This run uses the ASAP7 PDK with modified .lib files. The gates' delay, capacitance and power values were changed, so the results differ from those of the original ASAP7. The other PDK files (.lef, .gds, wire RC) are unchanged.

`src/rtl/lfsr.sv`:
```
// 6-bit Fibonacci LFSR (x^6 + x^5 + 1), maximal period 63, output taken straight from the state register.
// Optional build macro LFSR_LOCKUP_GUARD_EN: an all-zero state steps to 6'h01 instead of locking up.
module lfsr #(
  parameter logic [5:0] SEED = 6'h01
) (
  input  logic       clock,
  input  logic       reset,
  output logic [5:0] rnd_out
);

  logic [5:0] state_q;
  logic [5:0] state_d;

  function automatic logic [5:0] lfsr_step(input logic [5:0] s);
    return {s[4:0], s[5] ^ s[4]};
  endfunction

  // Next-state selection, including the optional escape from the all-zero lockup state
  always_comb begin
    state_d = lfsr_step(state_q);
`ifdef LFSR_LOCKUP_GUARD_EN
    if (state_q == 6'h00) begin
      state_d = 6'h01;
    end else begin
      state_d = lfsr_step(state_q);
    end
`else
    state_d = lfsr_step(state_q);
`endif
  end

  // State register, forced to SEED asynchronously while reset is high
  always_ff @(posedge clock or posedge reset) begin
    if (reset) begin
      state_q <= SEED;
    end else begin
      state_q <= state_d;
    end
  end

  assign rnd_out = state_q;

endmodule

```
`config.mk`:
```
export PLATFORM = asap7
export DESIGN_NAME = lfsr
export DESIGN_NICKNAME = d
export VERILOG_FILES = /design/src/rtl/lfsr.sv
export SDC_FILE = /design/constraint.sdc
export NUM_CORES = 1
export LEC_CHECK = 0
export BUFFER_PORTS_ARGS = -buffer_cell BUFx4_ASAP7_75t_R
export CORE_AREA = 2 2 6.1 6.3
export CORNER = TC
export CTS_CLUSTER_SIZE = 8
export DETAILED_ROUTE_END_ITERATION = 7
export DIE_AREA = 0 0 8.1 8.3
export SKIP_LAST_GASP = 1
export SLEW_MARGIN = 0
export SYNTH_ARGS = -nofsm -noshare
export SYNTH_HDL_FRONTEND = slang
export SYNTH_SLANG_ARGS = --single-unit
export TC_NLDM_LIB_FILES = /design/modified/asap7sc7p5t_AO_RVT_TT_nldm_211120.lib /design/modified/asap7sc7p5t_INVBUF_RVT_TT_nldm_220122.lib /design/modified/asap7sc7p5t_OA_RVT_TT_nldm_211120.lib /design/modified/asap7sc7p5t_SIMPLE_RVT_TT_nldm_211120.lib /design/modified/asap7sc7p5t_SEQ_RVT_TT_nldm_220123.lib
```
`constraint.sdc`:
```
# times in ps, capacitances in fF
create_clock -name clock -period 280 [get_ports clock]
set_clock_uncertainty 5 [all_clocks]
set_input_delay 14 -clock clock [delete_from_list [all_inputs] [get_ports clock]]
set_output_delay 14 -clock clock [all_outputs]
set_load 2 [all_outputs]
```
`asap7_excerpts/config.mk`:
```
# Some lines of asap7/config.mk
# A value set with ?= is a default, which the design's own settings replace.
export DONT_USE_CELLS          = *x1p*_ASAP7* *xp*_ASAP7*
export DONT_USE_CELLS          += SDF* ICG*
export PLACE_DENSITY ?= 0.60
export MIN_ROUTING_LAYER       ?= M2
export MIN_CLK_ROUTING_LAYER   ?= M4
export MAX_ROUTING_LAYER       ?= M7
```
`asap7_excerpts/tech.lef`:
```
# Some lines of asap7/lef/asap7_tech_1x_201209.lef
LAYER M2
  TYPE ROUTING ;
  DIRECTION HORIZONTAL ;
  WIDTH 0.018 ;
  PITCH 0.045 0.036 ;
END M2
LAYER M3
  TYPE ROUTING ;
  DIRECTION VERTICAL ;
  PITCH 0.036 ;
  WIDTH 0.018 ;
END M3
LAYER M4
  TYPE ROUTING ;
  DIRECTION HORIZONTAL ;
  PITCH 0.048 ;
  WIDTH 0.024 ;
END M4
LAYER M5
  TYPE ROUTING ;
  DIRECTION VERTICAL ;
  PITCH 0.048 ;
  WIDTH 0.024 ;
END M5
LAYER M6
  TYPE ROUTING ;
  DIRECTION HORIZONTAL ;
  PITCH 0.064 ;
  WIDTH 0.032 ;
END M6
LAYER M7
  TYPE ROUTING ;
  DIRECTION VERTICAL ;
  PITCH 0.064 ;
  WIDTH 0.032 ;
  TYPE ROUTING ;
  DIRECTION VERTICAL ;
END M7
# Some lines of asap7/lef/asap7sc7p5t_28_R_1x_220121a.lef
SITE asap7sc7p5t
  CLASS CORE ;
  SIZE 0.054 BY 0.270 ;
END asap7sc7p5t
```
`asap7_excerpts/setRC.tcl`:
```
# Some lines of asap7/setRC.tcl
# kohm/um and fF/um, for estimates until the routed wires are extracted.
set_layer_rc -layer M2 -resistance 4.62311E-02 -capacitance 1.84542E-01
set_layer_rc -layer M3 -resistance 3.63251E-02 -capacitance 1.53955E-01
set_layer_rc -layer M4 -resistance 2.03083E-02 -capacitance 1.89434E-01
set_layer_rc -layer M5 -resistance 1.93005E-02 -capacitance 1.71593E-01
set_layer_rc -layer M6 -resistance 1.18619E-02 -capacitance 1.76146E-01
set_layer_rc -layer M7 -resistance 1.25311E-02 -capacitance 1.47030E-01
set_wire_rc -signal -resistance 3.23151E-02 -capacitance 1.73323E-01
set_wire_rc -clock -resistance 5.13971E-02 -capacitance 1.44549E-01
```
`asap7_excerpts/modified/cells.lib`:
```
/* modified .lib: these are not the original PDK's values */
/* Excerpt of the modified library that the flow read. Cells: for some kinds of gate, the type with
   the most instances after synthesis of run 1. Some cells of the worst setup path after synthesis
   of run 1 are included. Delay tables are given for some arcs of that path, cut to the rows and
   columns near its slews and loads. Further tables are examples, with their first few index points
   only. All files have the units and conditions of the first. Everything else is left out. */
/* /design/modified/asap7sc7p5t_INVBUF_RVT_TT_nldm_220122.lib (modified) */
library (asap7sc7p5t_INVBUF_RVT_TT_nldm_211120) {
  delay_model : table_lookup;
  capacitive_load_unit (1,ff);
  leakage_power_unit : "1pW";
  time_unit : "1ps";
  voltage_unit : "1V";
  nom_voltage : 0.7;
  lu_table_template (delay_template_7x7_x1) {
    variable_1 : input_net_transition;
    variable_2 : total_output_net_capacitance;
  }
  power_lut_template (power_template_7x7_x1) {
    variable_1 : input_transition_time;
    variable_2 : total_output_net_capacitance;
  }
  cell (BUFx2_ASAP7_75t_R) {
    area : 0.0729;
    leakage_power () {
      value : 147.34;
    }
    pin (Y) {
      direction : output;
      function : "A";
      max_capacitance : 92.16;
      timing () {
        related_pin : "A";
        timing_sense : positive_unate;
        timing_type : combinational;
        cell_rise (delay_template_7x7_x1) {
          index_1 ("10, 20, 40");
          index_2 ("1.44, 2.88, 5.76");
          values ( \
            "22.7258, 26.668, 34.0571", \
            "26.6492, 30.618, 37.8421", \
            "33.1549, 37.248, 44.5475" \
          );
        }
      }
      internal_power () {
        related_pin : "A";
        rise_power (power_template_7x7_x1) {
          index_1 ("5, 10");
          index_2 ("1.44, 2.88");
          values ( \
            "0.130345, 0.136578", \
            "0.127611, 0.133327" \
          );
        }
      }
    }
    pin (A) {
      direction : input;
      capacitance : 0.432766;
    }
  }
  cell (INVx1_ASAP7_75t_R) {
    area : 0.04374;
    leakage_power () {
      value : 69.576;
    }
    pin (Y) {
      direction : output;
      function : "!A";
      max_capacitance : 46.08;
      timing () {
        related_pin : "A";
        timing_sense : negative_unate;
        timing_type : combinational;
        cell_rise (delay_template_7x7_x1) {
          index_1 ("40, 80");
          index_2 ("0.72, 1.44");
          values ( \
            "23.0642, 30.4269", \
            "30.9932, 41.3413" \
          );
        }
      }
      internal_power () {
        related_pin : "A";
        rise_power (power_template_7x7_x1) {
          index_1 ("5, 10");
          index_2 ("0.72, 1.44");
          values ( \
            "0.091182, 0.0935678", \
            "0.0871777, 0.0894285" \
          );
        }
      }
    }
    pin (A) {
      direction : input;
      capacitance : 0.452547;
    }
  }
}
/* /design/modified/asap7sc7p5t_SIMPLE_RVT_TT_nldm_211120.lib (modified) */
library (asap7sc7p5t_SIMPLE_RVT_TT_nldm_211120) {
  lu_table_template (delay_template_7x7_x1) {
    variable_1 : input_net_transition;
    variable_2 : total_output_net_capacitance;
  }
  cell (TIEHIx1_ASAP7_75t_R) {
    area : 0.04374;
    leakage_power () {
      value : 1.48185;
    }
    pin (H) {
      direction : output;
      function : "1";
    }
  }
  cell (XOR2x1_ASAP7_75t_R) {
    area : 0.17496;
    leakage_power () {
      value : 380.596;
    }
    pin (Y) {
      direction : output;
      function : "(A * !B) + (!A * B)";
      max_capacitance : 46.08;
      timing () {
        related_pin : "A";
        timing_sense : positive_unate;
        timing_type : combinational;
        when : "!B";
        cell_rise (delay_template_7x7_x1) {
          index_1 ("5, 10, 20");
          index_2 ("0.72, 1.44, 2.88");
          values ( \
            "19.4241, 22.9868, 29.6218", \
            "21.3563, 24.8492, 31.5058", \
            "24.9889, 28.4468, 35.0807" \
          );
        }
      }
    }
    pin (A) {
      direction : input;
      capacitance : 1.30634;
    }
    pin (B) {
      direction : input;
      capacitance : 1.30942;
    }
  }
}
/* /design/modified/asap7sc7p5t_SEQ_RVT_TT_nldm_220123.lib (modified) */
library (asap7sc7p5t_SEQ_RVT_TT_nldm_220123) {
  lu_table_template (delay_template_7x7) {
    variable_1 : input_net_transition;
    variable_2 : total_output_net_capacitance;
  }
  power_lut_template (passive_power_template_7x1) {
    variable_1 : input_transition_time;
  }
  cell (DFFASRHQNx1_ASAP7_75t_R) {
    area : 0.37908;
    leakage_power () {
      value : 308.754;
    }
    pin (QN) {
      direction : output;
      function : "IQN";
      max_capacitance : 46.08;
      timing () {
        related_pin : "CLK";
        timing_sense : non_unate;
        timing_type : rising_edge;
        cell_fall (delay_template_7x7) {
          index_1 ("5, 10, 20");
          index_2 ("1.44, 2.88, 5.76");
          values ( \
            "81.3862, 94.1025, 112.903", \
            "83.8011, 96.5236, 115.324", \
            "88.5037, 101.229, 120.033" \
          );
        }
      }
    }
    pin (CLK) {
      direction : input;
      capacitance : 0.439754;
      internal_power () {
        when : "(!D * !RESETN * !SETN * !QN)";
        rise_power (passive_power_template_7x1) {
          index_1 ("5, 10");
          values ( \
            "0.218951, 0.216569" \
          );
        }
      }
    }
    pin (D) {
      direction : input;
      capacitance : 0.533595;
    }
    pin (RESETN) {
      direction : input;
      capacitance : 0.7028;
    }
    pin (SETN) {
      direction : input;
      capacitance : 1.02548;
    }
    ff (IQN,IQNN) {
      clear : "!SETN";
      clocked_on : "CLK";
      next_state : "!D";
      preset : "!RESETN";
    }
  }
}
```
(results with the modified .lib)
# [Word-level counts from Yosys, hierarchy flattened]
# Cells that the tools add are included.
[totals] out_inout_bits=6 word_cells=2 input_bits=2 regBits=6
[op_classes] bitwise_logic=1
[ops] op="1-bit XOR" n=1

# [Logic depth before layout (Yosys ltp)]
# Gate-level depths: netlist of run 1.
[logic_depth] depth_word=1 mapped_depth=2 depth_no_buf=1

# [Least setup slack after synthesis of run 1]
# Ideal clock, no wire load.
[synth_path] path_type="register to output" start="register state_q[4], in the netlist rnd_out[4]" end="output port rnd_out[4]" stages_incl_launch_ff=3 n_path_buf=1 t_arrival_ps=138.7 path_slack_ps=122.3 required_time_ps=261.0 cell_sequence="DFFASRHQNx1 -> INVx1 -> BUFx2"
[synth_lines] item="start, declared" line_no="11" source="logic [5:0] state_q;"
[synth_lines] item="start signal, assigned" line_no="37" source="state_q <= state_d;"
[synth_lines] item="end, declared" line_no="8" source="output logic [5:0] rnd_out"
# No word-level cell between the ends.

# [Final worst setup path of run 1]
[layout_path] start="register state_q[4], in the netlist rnd_out[4]" end="output port rnd_out[4]"
# No word-level cell between the ends.

# [Cells and area after synthesis of run 1, for the excerpt's cell types]
[synth_cell_usage] lib_cell="INVx1" n=7 area_um2=0.306
[synth_cell_usage] lib_cell="DFFASRHQNx1" n=6 area_um2=2.274
[synth_cell_usage] lib_cell="BUFx2" n=5 area_um2=0.364
[synth_cell_usage] lib_cell="XOR2x1" n=1 area_um2=0.175
[synth_cell_usage] lib_cell="TIEHIx1" n=1 area_um2=0.044
[synth_cell_usage] lib_cell="all cells" n=20 area_um2=3.164

# [Cell delays on the worst setup path before layout of run 1]
# Ideal clock, no wire load.
[synth_path_start] path_type="register to output" launch_clk_at_ps=0.0
[synth_arcs] lib_cell="DFFASRHQNx1" arc="CLK to QN" edges="rise to fall" input_transition_ps=0.0 load_cap_fF=1.73 cell_delay_ps=81.5
[synth_arcs] lib_cell="INVx1" arc="A to Y" edges="fall to rise" input_transition_ps=41.7 load_cap_fF=0.97 cell_delay_ps=26.0
[synth_arcs] lib_cell="BUFx2" arc="A to Y" edges="rise to rise" input_transition_ps=29.2 load_cap_fF=2.00 cell_delay_ps=31.2
[synth_capture] t_arrival_ps=138.7 required_time_ps=261.0 path_slack_ps=122.3

(results with the modified .lib)
==> metrics.log, run 1 <==
[metrics] outcome: finished, final reports clean
[metrics] pin count of the biggest net entering global routing: 7
[metrics] worst hold path class: input port to asynchronous set/reset pin
[metrics] cell area after layout: 4.90 µm²
[metrics] Avg Synthesized Cell Area: 0.158 µm²
[metrics] core utilization of the finished layout: 0.303
[metrics] Worst EP required: 261 ps
[metrics] clock-pin slew of the registers on the worst-case setup and hold paths: 14 ps
[metrics] area growth from synthesis to layout: 54.8%
[metrics] sequential area share after synthesis: 0.719
[metrics] total via count after detailed routing: 174
[metrics] TritonCTS buffer count: 3
[metrics] clock latency reported for the late side of the worst-skew pair: 42 ps
[metrics] highest attainable clock frequency: 4590 MHz
[metrics] number of cell instances on the worst register-to-register path: 1
[metrics] smallest setup slack after layout: 62.0 ps
[metrics] IR Drop Worst-Case VDD: 0.835 mV
[metrics] Post-Place Setup Slack: 110 ps
[metrics] areal power density over the cells: 5870 mW/mm²
[metrics] max reg flops: 6
[metrics] all-layer global routing usage: 0.0129
[metrics] Resize count post-CTS: 0
[metrics] Setup Crit Path Kind: flop to output port
[metrics] CP endpoint kind: output port
[metrics] sum of routed wire length over all layers: 56 µm
[metrics] Final Net Count: 35
[metrics] Max transition margin: 0.769
[metrics] Detailed Route Iter0 Violations: 0
[metrics] global-route congestion overflow total: 0
[metrics] number of instances in the synthesized netlist: 20
[metrics] clock sink total: 6
[metrics] number of buffer cells added on primary ports: 7
[metrics] global placement routability congestion: 0.477
[metrics] CTS tree: built
[metrics] half-perimeter wire length of the detailed placement result: 46.3 µm
[metrics] final setup violation count: 0
[metrics] unrepaired setup endpoints after global routing: false
[metrics] CTS root buffer: BUFx2_ASAP7_75t_R
[metrics] die width: 8.10 µm
[metrics] Initial Utilization: 0.196
[metrics] count of antenna-violating nets left after detailed routing: 0
[metrics] via count of the first global-routing pass: 167
[metrics] register bit total from synthesis: 6
[metrics] Period Utilization, post-route: 0.779
[metrics] via density per instance: 2.85
[metrics] detailed-router iteration count before antenna repair: 1
[metrics] floorplan row count: 15
[metrics] total negative setup slack: 0 ps
[metrics] routed wirelength normalized by instance count: 0.918 µm
[metrics] wire length of the first global-routing pass: 89 µm
[metrics] Static Leakage: 3.60 nW
[metrics] WP data arrival: 199 ps
[metrics] Die Footprint: 67.2 µm²
[metrics] final slew viol count: 0
[metrics] nature of the critical path startpoint: flop
[metrics] total power of the final layout: 0.0000288 W
[metrics] most used cells in the layout excluding fill and tap cells: INVx1_ASAP7_75t_R (7), BUFx4_ASAP7_75t_R (7), DFFASRHQNx1_ASAP7_75t_R (6), TIEHIx1_ASAP7_75t_R (6), BUFx2_ASAP7_75t_R (4)
[metrics] clock buffer depth: 2
[metrics] max capacitance violation total: 0
[metrics] die height: 8.30 µm
[metrics] biggest fanout along the worst timing path: 2
[metrics] core area: 16.2 µm²
[metrics] number of distinct library cells after synthesis: 5
[metrics] final number of hold-violating endpoints: 0
[metrics] post-CTS setup buffer count: 0
[metrics] Antenna Diode Count: 0
[metrics] Synth warnings: 1
[metrics] share of post-route cells with drive strength above 1: 0.355
[metrics] I/O pin count: 8
[metrics] transition time at the pin with the least slew margin: 73.9 ps
[metrics] drc violations: 0
[metrics] min cycle time layout: 218 ps
[metrics] post-synthesis cell area: 3.16 µm²
[metrics] deepest level of the CTS H-tree: 1
[metrics] placement-stage cell area: 4.61 µm²
## path summary, 6_finish.rpt
kind,from,to,slack (ps)
worst min-delay path,reset,rnd_out[3],3
worst min register to register,rnd_out[0],rnd_out[1],68
max in group asynchronous,reset,rnd_out[0],212
worst max-delay path,rnd_out[4],rnd_out[4],62
worst max register to register,rnd_out[4],rnd_out[5],128
min in group clock,rnd_out[0],rnd_out[1],68
## area by class of cell
cell class | instances | area (µm²)
clock buffers | 3 | 0.219
inverters | 7 | 0.306
repair buffers | 8 | 0.787
tie cells | 6 | 0.262
multi-input cells | 1 | 0.175
fillers | 84 | 11.3
well taps | 30 | 0.875
flip-flops and latches | 6 | 2.27
## through the flow
stage	hold slack (ps)	instances
floorplan	-3.66	25
global placement	30.7	57
detailed placement	31.8	57
CTS	3.00	61
global route	3.00	61
finish	2.74	61
## metal layers
layer	routed length, µm	vias to the layer above	share of wire	track usage
M1	-	61	-	-
M6	0	0	0	0
M4	11	4	0.20	0.0222
M2	21	95	0.38	0.0192
M3	22	14	0.39	0.0162
M5	2	0	0.036	0.00871
M7	0	-	0	0
## where the power goes
part	total, W	internal (W)	switching (W)	leakage (nW)
Sequential	0.0000112	0.0000112	0	0.898
Clock	0.0000161	0.00000809	0.00000802	0.221
Combinational	0.00000148	0.000000398	0.00000108	2.48
Total	0.0000288	0.0000197	0.00000910	3.60
## cells in the mapped netlist
cell	count	area, µm²
XOR2x1_ASAP7_75t_R	1	0.175
DFFASRHQNx1_ASAP7_75t_R	6	2.27
TIEHIx1_ASAP7_75t_R	1	0.0437
INVx1_ASAP7_75t_R	7	0.306
BUFx2_ASAP7_75t_R	5	0.365
## worst max-delay path, cell delays in order (launching register included)
cell and delay, ps:
DFFASRHQNx1_ASAP7_75t_R 90, INVx1_ASAP7_75t_R 28, BUFx4_ASAP7_75t_R 38
## logic make-up (layout without fill, tap and decap cells)
kind of cell,after synthesis,after routing,share of synthesized area
XOR/XNOR,1,1,0.0553
flip-flops,6,6,0.719
other,1,6,0.0138
buffers and inverters,12,18,0.212
## repair_timing
item / 4_1_cts / 5_1_grt
hold buffers: 1 / 0
endpoints found under the setup margin: 0 / 0
hold endpoints to repair: 6 / 0
Note: power is estimated with default switching activity, not from simulation.
==> run 2, diff against run 1 <==
Clock period 280 ps to 220 ps, I/O delays scaled along.
(results with the modified .lib)
==> run 2 against run 1 <==
Critical path depth unchanged. Setup slack got worse by 48 ps. First-iteration DRC count did not move. Worst hold slack improved by 17 ps. Total power is 28% higher. Largest power group unchanged.
==> metrics.log, run 2 (same netlist as run 1, synthesis figures left out) <==
[metrics] core area: 16.2 µm² (unchanged)
[metrics] startpoint of the worst register-to-register path: rnd_out[4] (unchanged)
[metrics] number of cell instances on the worst register-to-register path: 2 (was 1)
[metrics] Initial Utilization: 0.196 (unchanged)
[metrics] crit-path leading delay family: flip-flops (unchanged)
[metrics] total negative setup slack: 0 ps (unchanged)
[metrics] WP data arrival: 190 ps (was 199 ps)
[metrics] post-route non-filler standard cell count: 63 (was 61)
[metrics] areal power density over the cells: 7280 mW/mm² (was 5870 mW/mm²)
[metrics] nature of the critical path startpoint: flop (unchanged)
[metrics] storage element area: 2.27 µm² (unchanged)
[metrics] Resize count post-CTS: 0 (unchanged)
[metrics] half-perimeter wire length of the detailed placement result: 46.3 µm (unchanged)
[metrics] CTS root buffer: BUFx2_ASAP7_75t_R (unchanged)
[metrics] Detailed Route Iter0 Violations: 0 (unchanged)
[metrics] RR Endpoint: rnd_out[0] (was rnd_out[5])
[metrics] final number of hold-violating endpoints: 0 (unchanged)
[metrics] TritonCTS buffer count: 3 (unchanged)
[metrics] global-route congestion overflow total: 0 (unchanged)
[metrics] setup slack on the worst flop-to-flop path: 58 ps (was 128 ps)
[metrics] share of post-route cells with drive strength above 1: 0.394 (was 0.355)
[metrics] clock latency reported for the late side of the worst-skew pair: 42 ps (about the same)
[metrics] deepest level of the CTS H-tree: 1 (unchanged)
[metrics] Max transition margin: 0.771 (was 0.769)
[metrics] number of buffer cells added on primary ports: 7 (unchanged)
[metrics] all-layer global routing usage: 0.0129 (unchanged)
[metrics] CTS tree: built (unchanged)
[metrics] Period Utilization, post-route: 0.935
[metrics] min cycle time layout: 206 ps
[metrics] most used cells in the layout excluding fill and tap cells: INVx1_ASAP7_75t_R (7), BUFx4_ASAP7_75t_R (7), DFFASRHQNx1_ASAP7_75t_R (6), TIEHIx1_ASAP7_75t_R (6), BUFx2_ASAP7_75t_R (5) (was INVx1_ASAP7_75t_R (7), BUFx4_ASAP7_75t_R (7), DFFASRHQNx1_ASAP7_75t_R (6), TIEHIx1_ASAP7_75t_R (6), BUFx2_ASAP7_75t_R (4))
[metrics] IR Drop Worst-Case VDD: 1.08 mV (was 0.835 mV)
[metrics] max reg flops: 6 (unchanged)
[metrics] outcome: finished, final reports clean (unchanged)
[metrics] die height: 8.30 µm (unchanged)
[metrics] final setup violation count: 0 (unchanged)
[metrics] Static Leakage: 3.90 nW (was 3.60 nW)
[metrics] pin count of the biggest net entering global routing: 7 (unchanged)
[metrics] Die Footprint: 67.2 µm² (unchanged)
[metrics] count of antenna-violating nets left after detailed routing: 0 (unchanged)
[metrics] transition time at the pin with the least slew margin: 73.4 ps (was 73.9 ps)
[metrics] Filler Cell Count: 86 (was 84)
[metrics] cell area after layout: 5.06 µm² (was 4.90 µm²)
[metrics] clock-pin slew of the registers on the worst-case setup and hold paths: 14 ps (about the same)
[metrics] clock sink total: 6 (unchanged)
[metrics] placement-stage cell area: 4.61 µm² (unchanged)
[metrics] die width: 8.10 µm (unchanged)
[metrics] via count of the first global-routing pass: 167 (unchanged)
[metrics] Final Net Count: 37 (was 35)
[metrics] Slowest-stage cell, CP: DFFASRHQNx1_ASAP7_75t_R (unchanged)
[metrics] global placement routability congestion: 0.477 (unchanged)
[metrics] Worst EP required: 204 ps (was 261 ps)
[metrics] routed wirelength normalized by instance count: 0.921 µm (was 0.918 µm)
[metrics] buffers and inverters on the worst path: 2 (unchanged)
[metrics] highest attainable clock frequency: 4860 MHz
[metrics] I/O pin count: 8 (unchanged)
[metrics] worst hold path class: input port to asynchronous set/reset pin (unchanged)
[metrics] area of the multi-input gates: 0.175 µm² (unchanged)
[metrics] Antenna Diode Count: 0 (unchanged)
[metrics] detailed-router iteration count before antenna repair: 1 (unchanged)
[metrics] via density per instance: 2.92 (was 2.85)
[metrics] Setup Crit Path Kind: flop to output port (unchanged)
[metrics] unrepaired setup endpoints after global routing: false (unchanged)
[metrics] sum of routed wire length over all layers: 58 µm (was 56 µm)
[metrics] CP endpoint kind: output port (unchanged)
[metrics] CP Cell Sequence: INVx1 > BUFx4 (unchanged)
[metrics] area growth from synthesis to layout: 59.9% (was 54.8%)
[metrics] wire length of the first global-routing pass: 89 µm (unchanged)
[metrics] drc violations: 0 (unchanged)
[metrics] biggest fanout along the worst timing path: 2 (unchanged)
[metrics] total via count after detailed routing: 184 (was 174)
[metrics] final slew viol count: 0 (unchanged)
[metrics] core utilization of the finished layout: 0.313 (was 0.303)
[metrics] peak per-stage delay on the critical path: 91 ps (was 90 ps)
[metrics] placed insts: 57 (unchanged)
[metrics] clock buffer depth: 2 (unchanged)
[metrics] Fin Hold WS: 19.8 ps (was 2.74 ps)
[metrics] floorplan row count: 15 (unchanged)
[metrics] max capacitance violation total: 0 (unchanged)
## run 2: repair_timing
action                                  in CTS  in global routing
hold endpoints to repair                     6                  0
setup buffers                                0                  1
endpoints found under the setup margin       0                  1
hold buffers                                 2                  0
## run 2: worst register-to-register path: cells and delay by family, from the launching register on
kind / cells / stage delay (ps)
xor+xnor: 1 / 22
buf+inv: 1 / 28
flops: 1 / 80
## run 2: final cells by class
type | instances | area share
sequential | 6 | 0.450
timing repair buffer | 10 | 0.187
tap | 30 | 0.173
inverter | 7 | 0.0605
tie | 6 | 0.0519
clock buffer | 3 | 0.0432
multi-input combinational | 1 | 0.0346
## run 2: report_power, final
part / switching (W) / internal, W
clock network: 0.0000102 / 0.0000103
logic: 0.00000143 / 0.000000674
registers: 0 / 0.0000142
## run 2: worst max-delay path by stage
stage / start / endpoint / slack [ps] / cells past startpoint
2_1_floorplan: rnd_out[4] / rnd_out[4] / 65 / 2
3_3_place_gp: rnd_out[4] / rnd_out[4] / 57 / 2
3_5_place_dp: rnd_out[4] / rnd_out[4] / 53 / 2
4_1_cts: rnd_out[4] / rnd_out[4] / 1 / 2
5_1_grt: rnd_out[4] / rnd_out[4] / 2 / 2
6_report: rnd_out[5] / rnd_out[5] / 14 / 2
## run 2: metrics by stage
stage                     total power [W]  worst slack [ps]
final                           0.0000368              14.3
after global placement          0.0000162              57.0
after floorplan                 0.0000157              65.3
after detailed placement        0.0000162              52.7
after global routing            0.0000395              1.65
after CTS                       0.0000374              1.19
## run 2: metal layers
layer  wire (µm)  GRT usage  part of all wire
M7             0          0                 0
M6             0          0                 0
M4            11     0.0222              0.19
M5             2    0.00871             0.034
M2            21     0.0192              0.36
M3            23     0.0162              0.40
==> run 3, diff against run 2 <==
Settings changed: HOLD_SLACK_MARGIN set to 15.0.
Clock period 220 ps to 200 ps, I/O delays scaled along.
(results with the modified .lib)
==> run 3 against run 2 <==
Critical path depth unchanged. Clock power up 9.8%. Non-clock buffer count up 3. Sequential share of layout area down 3.4 points. Register-to-register slack worse by 22 ps.
==> metrics.log, run 3 (same netlist as run 1, synthesis figures left out) <==
[metrics] global placement routability congestion: 0.477 (unchanged)
[metrics] die height: 8.30 µm (unchanged)
[metrics] via density per instance: 2.91 (was 2.92)
[metrics] wire length of the first global-routing pass: 90 µm (was 89 µm)
[metrics] Worst EP required: 185 ps (was 204 ps)
[metrics] final setup violation count: 0 (unchanged)
[metrics] transition time at the pin with the least slew margin: 73.5 ps (was 73.4 ps)
[metrics] nature of the critical path startpoint: flop (unchanged)
[metrics] clock sink total: 6 (unchanged)
[metrics] biggest fanout along the worst timing path: 2 (unchanged)
[metrics] global-route congestion overflow total: 0 (unchanged)
[metrics] floorplan row count: 15 (unchanged)
[metrics] clock latency reported for the late side of the worst-skew pair: 42 ps (about the same)
[metrics] sum of routed wire length over all layers: 58 µm (unchanged)
[metrics] total power of the final layout: 0.0000404 W (was 0.0000368 W)
[metrics] placement-stage cell area: 4.61 µm² (unchanged)
[metrics] WP data arrival: 176 ps (was 190 ps)
[metrics] count of antenna-violating nets left after detailed routing: 0 (unchanged)
[metrics] Initial Utilization: 0.196 (unchanged)
[metrics] worst hold path class: input port to asynchronous set/reset pin (unchanged)
[metrics] share of post-route cells with drive strength above 1: 0.583 (was 0.394)
[metrics] IR Drop Worst-Case VDD: 1.20 mV (was 1.08 mV)
[metrics] Final Net Count: 40 (was 37)
[metrics] routed wirelength normalized by instance count: 0.879 µm (was 0.921 µm)
[metrics] most used cells in the layout excluding fill and tap cells: DFFASRHQNx1_ASAP7_75t_R (6), TIEHIx1_ASAP7_75t_R (6), INVx2_ASAP7_75t_R (5), BUFx2_ASAP7_75t_R (5) (was INVx1_ASAP7_75t_R (7), BUFx4_ASAP7_75t_R (7), DFFASRHQNx1_ASAP7_75t_R (6), TIEHIx1_ASAP7_75t_R (6), BUFx2_ASAP7_75t_R (5))
[metrics] Setup Crit Path Kind: flop to output port (unchanged)
[metrics] deepest level of the CTS H-tree: 1 (unchanged)
[metrics] highest attainable clock frequency: 5240 MHz
[metrics] clock buffer depth: 2 (unchanged)
[metrics] outcome: finished, final reports clean (unchanged)
[metrics] CTS root buffer: BUFx2_ASAP7_75t_R (unchanged)
[metrics] final slew viol count: 0 (unchanged)
[metrics] Die Footprint: 67.2 µm² (unchanged)
[metrics] final number of hold-violating endpoints: 0 (unchanged)
[metrics] max capacitance violation total: 0 (unchanged)
[metrics] total via count after detailed routing: 192 (was 184)
[metrics] drc violations: 0 (unchanged)
[metrics] pin count of the biggest net entering global routing: 7 (unchanged)
[metrics] core utilization of the finished layout: 0.338 (was 0.313)
[metrics] cell area after layout: 5.47 µm² (was 5.06 µm²)
[metrics] max reg flops: 6 (unchanged)
[metrics] detailed-router iteration count before antenna repair: 1 (unchanged)
[metrics] smallest setup slack after layout: 9.26 ps (was 14.3 ps)
[metrics] half-perimeter wire length of the detailed placement result: 46.3 µm (unchanged)
[metrics] clock-pin slew of the registers on the worst-case setup and hold paths: 14 ps (about the same)
[metrics] Antenna Diode Count: 0 (unchanged)
[metrics] areal power density over the cells: 7390 mW/mm² (was 7280 mW/mm²)
[metrics] core area: 16.2 µm² (unchanged)
[metrics] Post-Place Setup Slack: 33.7 ps (was 52.7 ps)
[metrics] die width: 8.10 µm (unchanged)
[metrics] Static Leakage: 5.15 nW (was 3.90 nW)
[metrics] CP endpoint kind: output port (unchanged)
[metrics] area growth from synthesis to layout: 72.8% (was 59.9%)
[metrics] Period Utilization, post-route: 0.954
[metrics] Detailed Route Iter0 Violations: 0 (unchanged)
[metrics] CTS tree: built (unchanged)
[metrics] unrepaired setup endpoints after global routing: true (was false)
[metrics] number of buffer cells added on primary ports: 7 (unchanged)
[metrics] I/O pin count: 8 (unchanged)
[metrics] TritonCTS buffer count: 3 (unchanged)
[metrics] min cycle time layout: 191 ps
[metrics] via count of the first global-routing pass: 176 (was 167)
[metrics] Max transition margin: 0.770 (was 0.771)
[metrics] all-layer global routing usage: 0.0130 (was 0.0129)
-- run 3: critical path: stages, from the launching register on --
cell and delay (ps):
DFFASRHQNx1_ASAP7_75t_R 80, INVx2_ASAP7_75t_R 19, BUFx4_ASAP7_75t_R 34
-- run 3: where the power goes --
group / leakage (nW) / total, W / switching [W] / internal [W]
clock network: 0.221 / 0.0000225 / 0.0000111 / 0.0000113
registers: 0.898 / 0.0000156 / 0 / 0.0000156
logic: 4.03 / 0.00000232 / 0.00000157 / 0.000000741
total: 5.15 / 0.0000404 / 0.0000127 / 0.0000277
-- run 3: worst paths after layout --
kind	from	to	slack (ps)	depth (start not counted)
worst max-delay path	rnd_out[1]	rnd_out[1]	9	2
worst min-delay path	reset	rnd_out[1]	19	4
worst max register to register	rnd_out[4]	rnd_out[0]	36	2
worst min register to register	rnd_out[0]	rnd_out[1]	66	1
max in group asynchronous	reset	rnd_out[0]	116	4
min in group clock	rnd_out[0]	rnd_out[1]	66	1
-- run 3: layer usage --
metal,vias to the layer above,GRT usage,wire length [µm]
M7,-,0,0
M6,0,0,0
M5,0,0.00871,2
M4,4,0.0222,11
M3,14,0.0167,23
M2,103,0.0192,21
M1,71,-,-
-- run 3: area by class of cell --
cell class / instances / area (µm²)
Clock buffer: 3 / 0.219
Fill cell: 81 / 10.7
Inverter: 7 / 0.379
Multi-Input combinational cell: 1 / 0.175
Sequential cell: 6 / 2.27
Tap cell: 30 / 0.875
Tie cell: 6 / 0.262
Timing Repair Buffer: 13 / 1.28
-- run 3: what timing repair did --
item                       in CTS  in global routing
setup endpoints to repair       2                  6
hold endpoints to repair        6                  0
setup buffers                   2                  2
hold buffers                    2                  0
gates resized for setup         0                  9
-- run 3: through the flow --
stage               TNS (ps)  cells  hold slack [ps]
global route           -3.61     66             19.4
floorplan                  0     25            -7.66
CTS                    -4.06     64             19.1
global placement           0     57             26.7
detailed placement         0     57             27.8
finish                     0     66             18.8
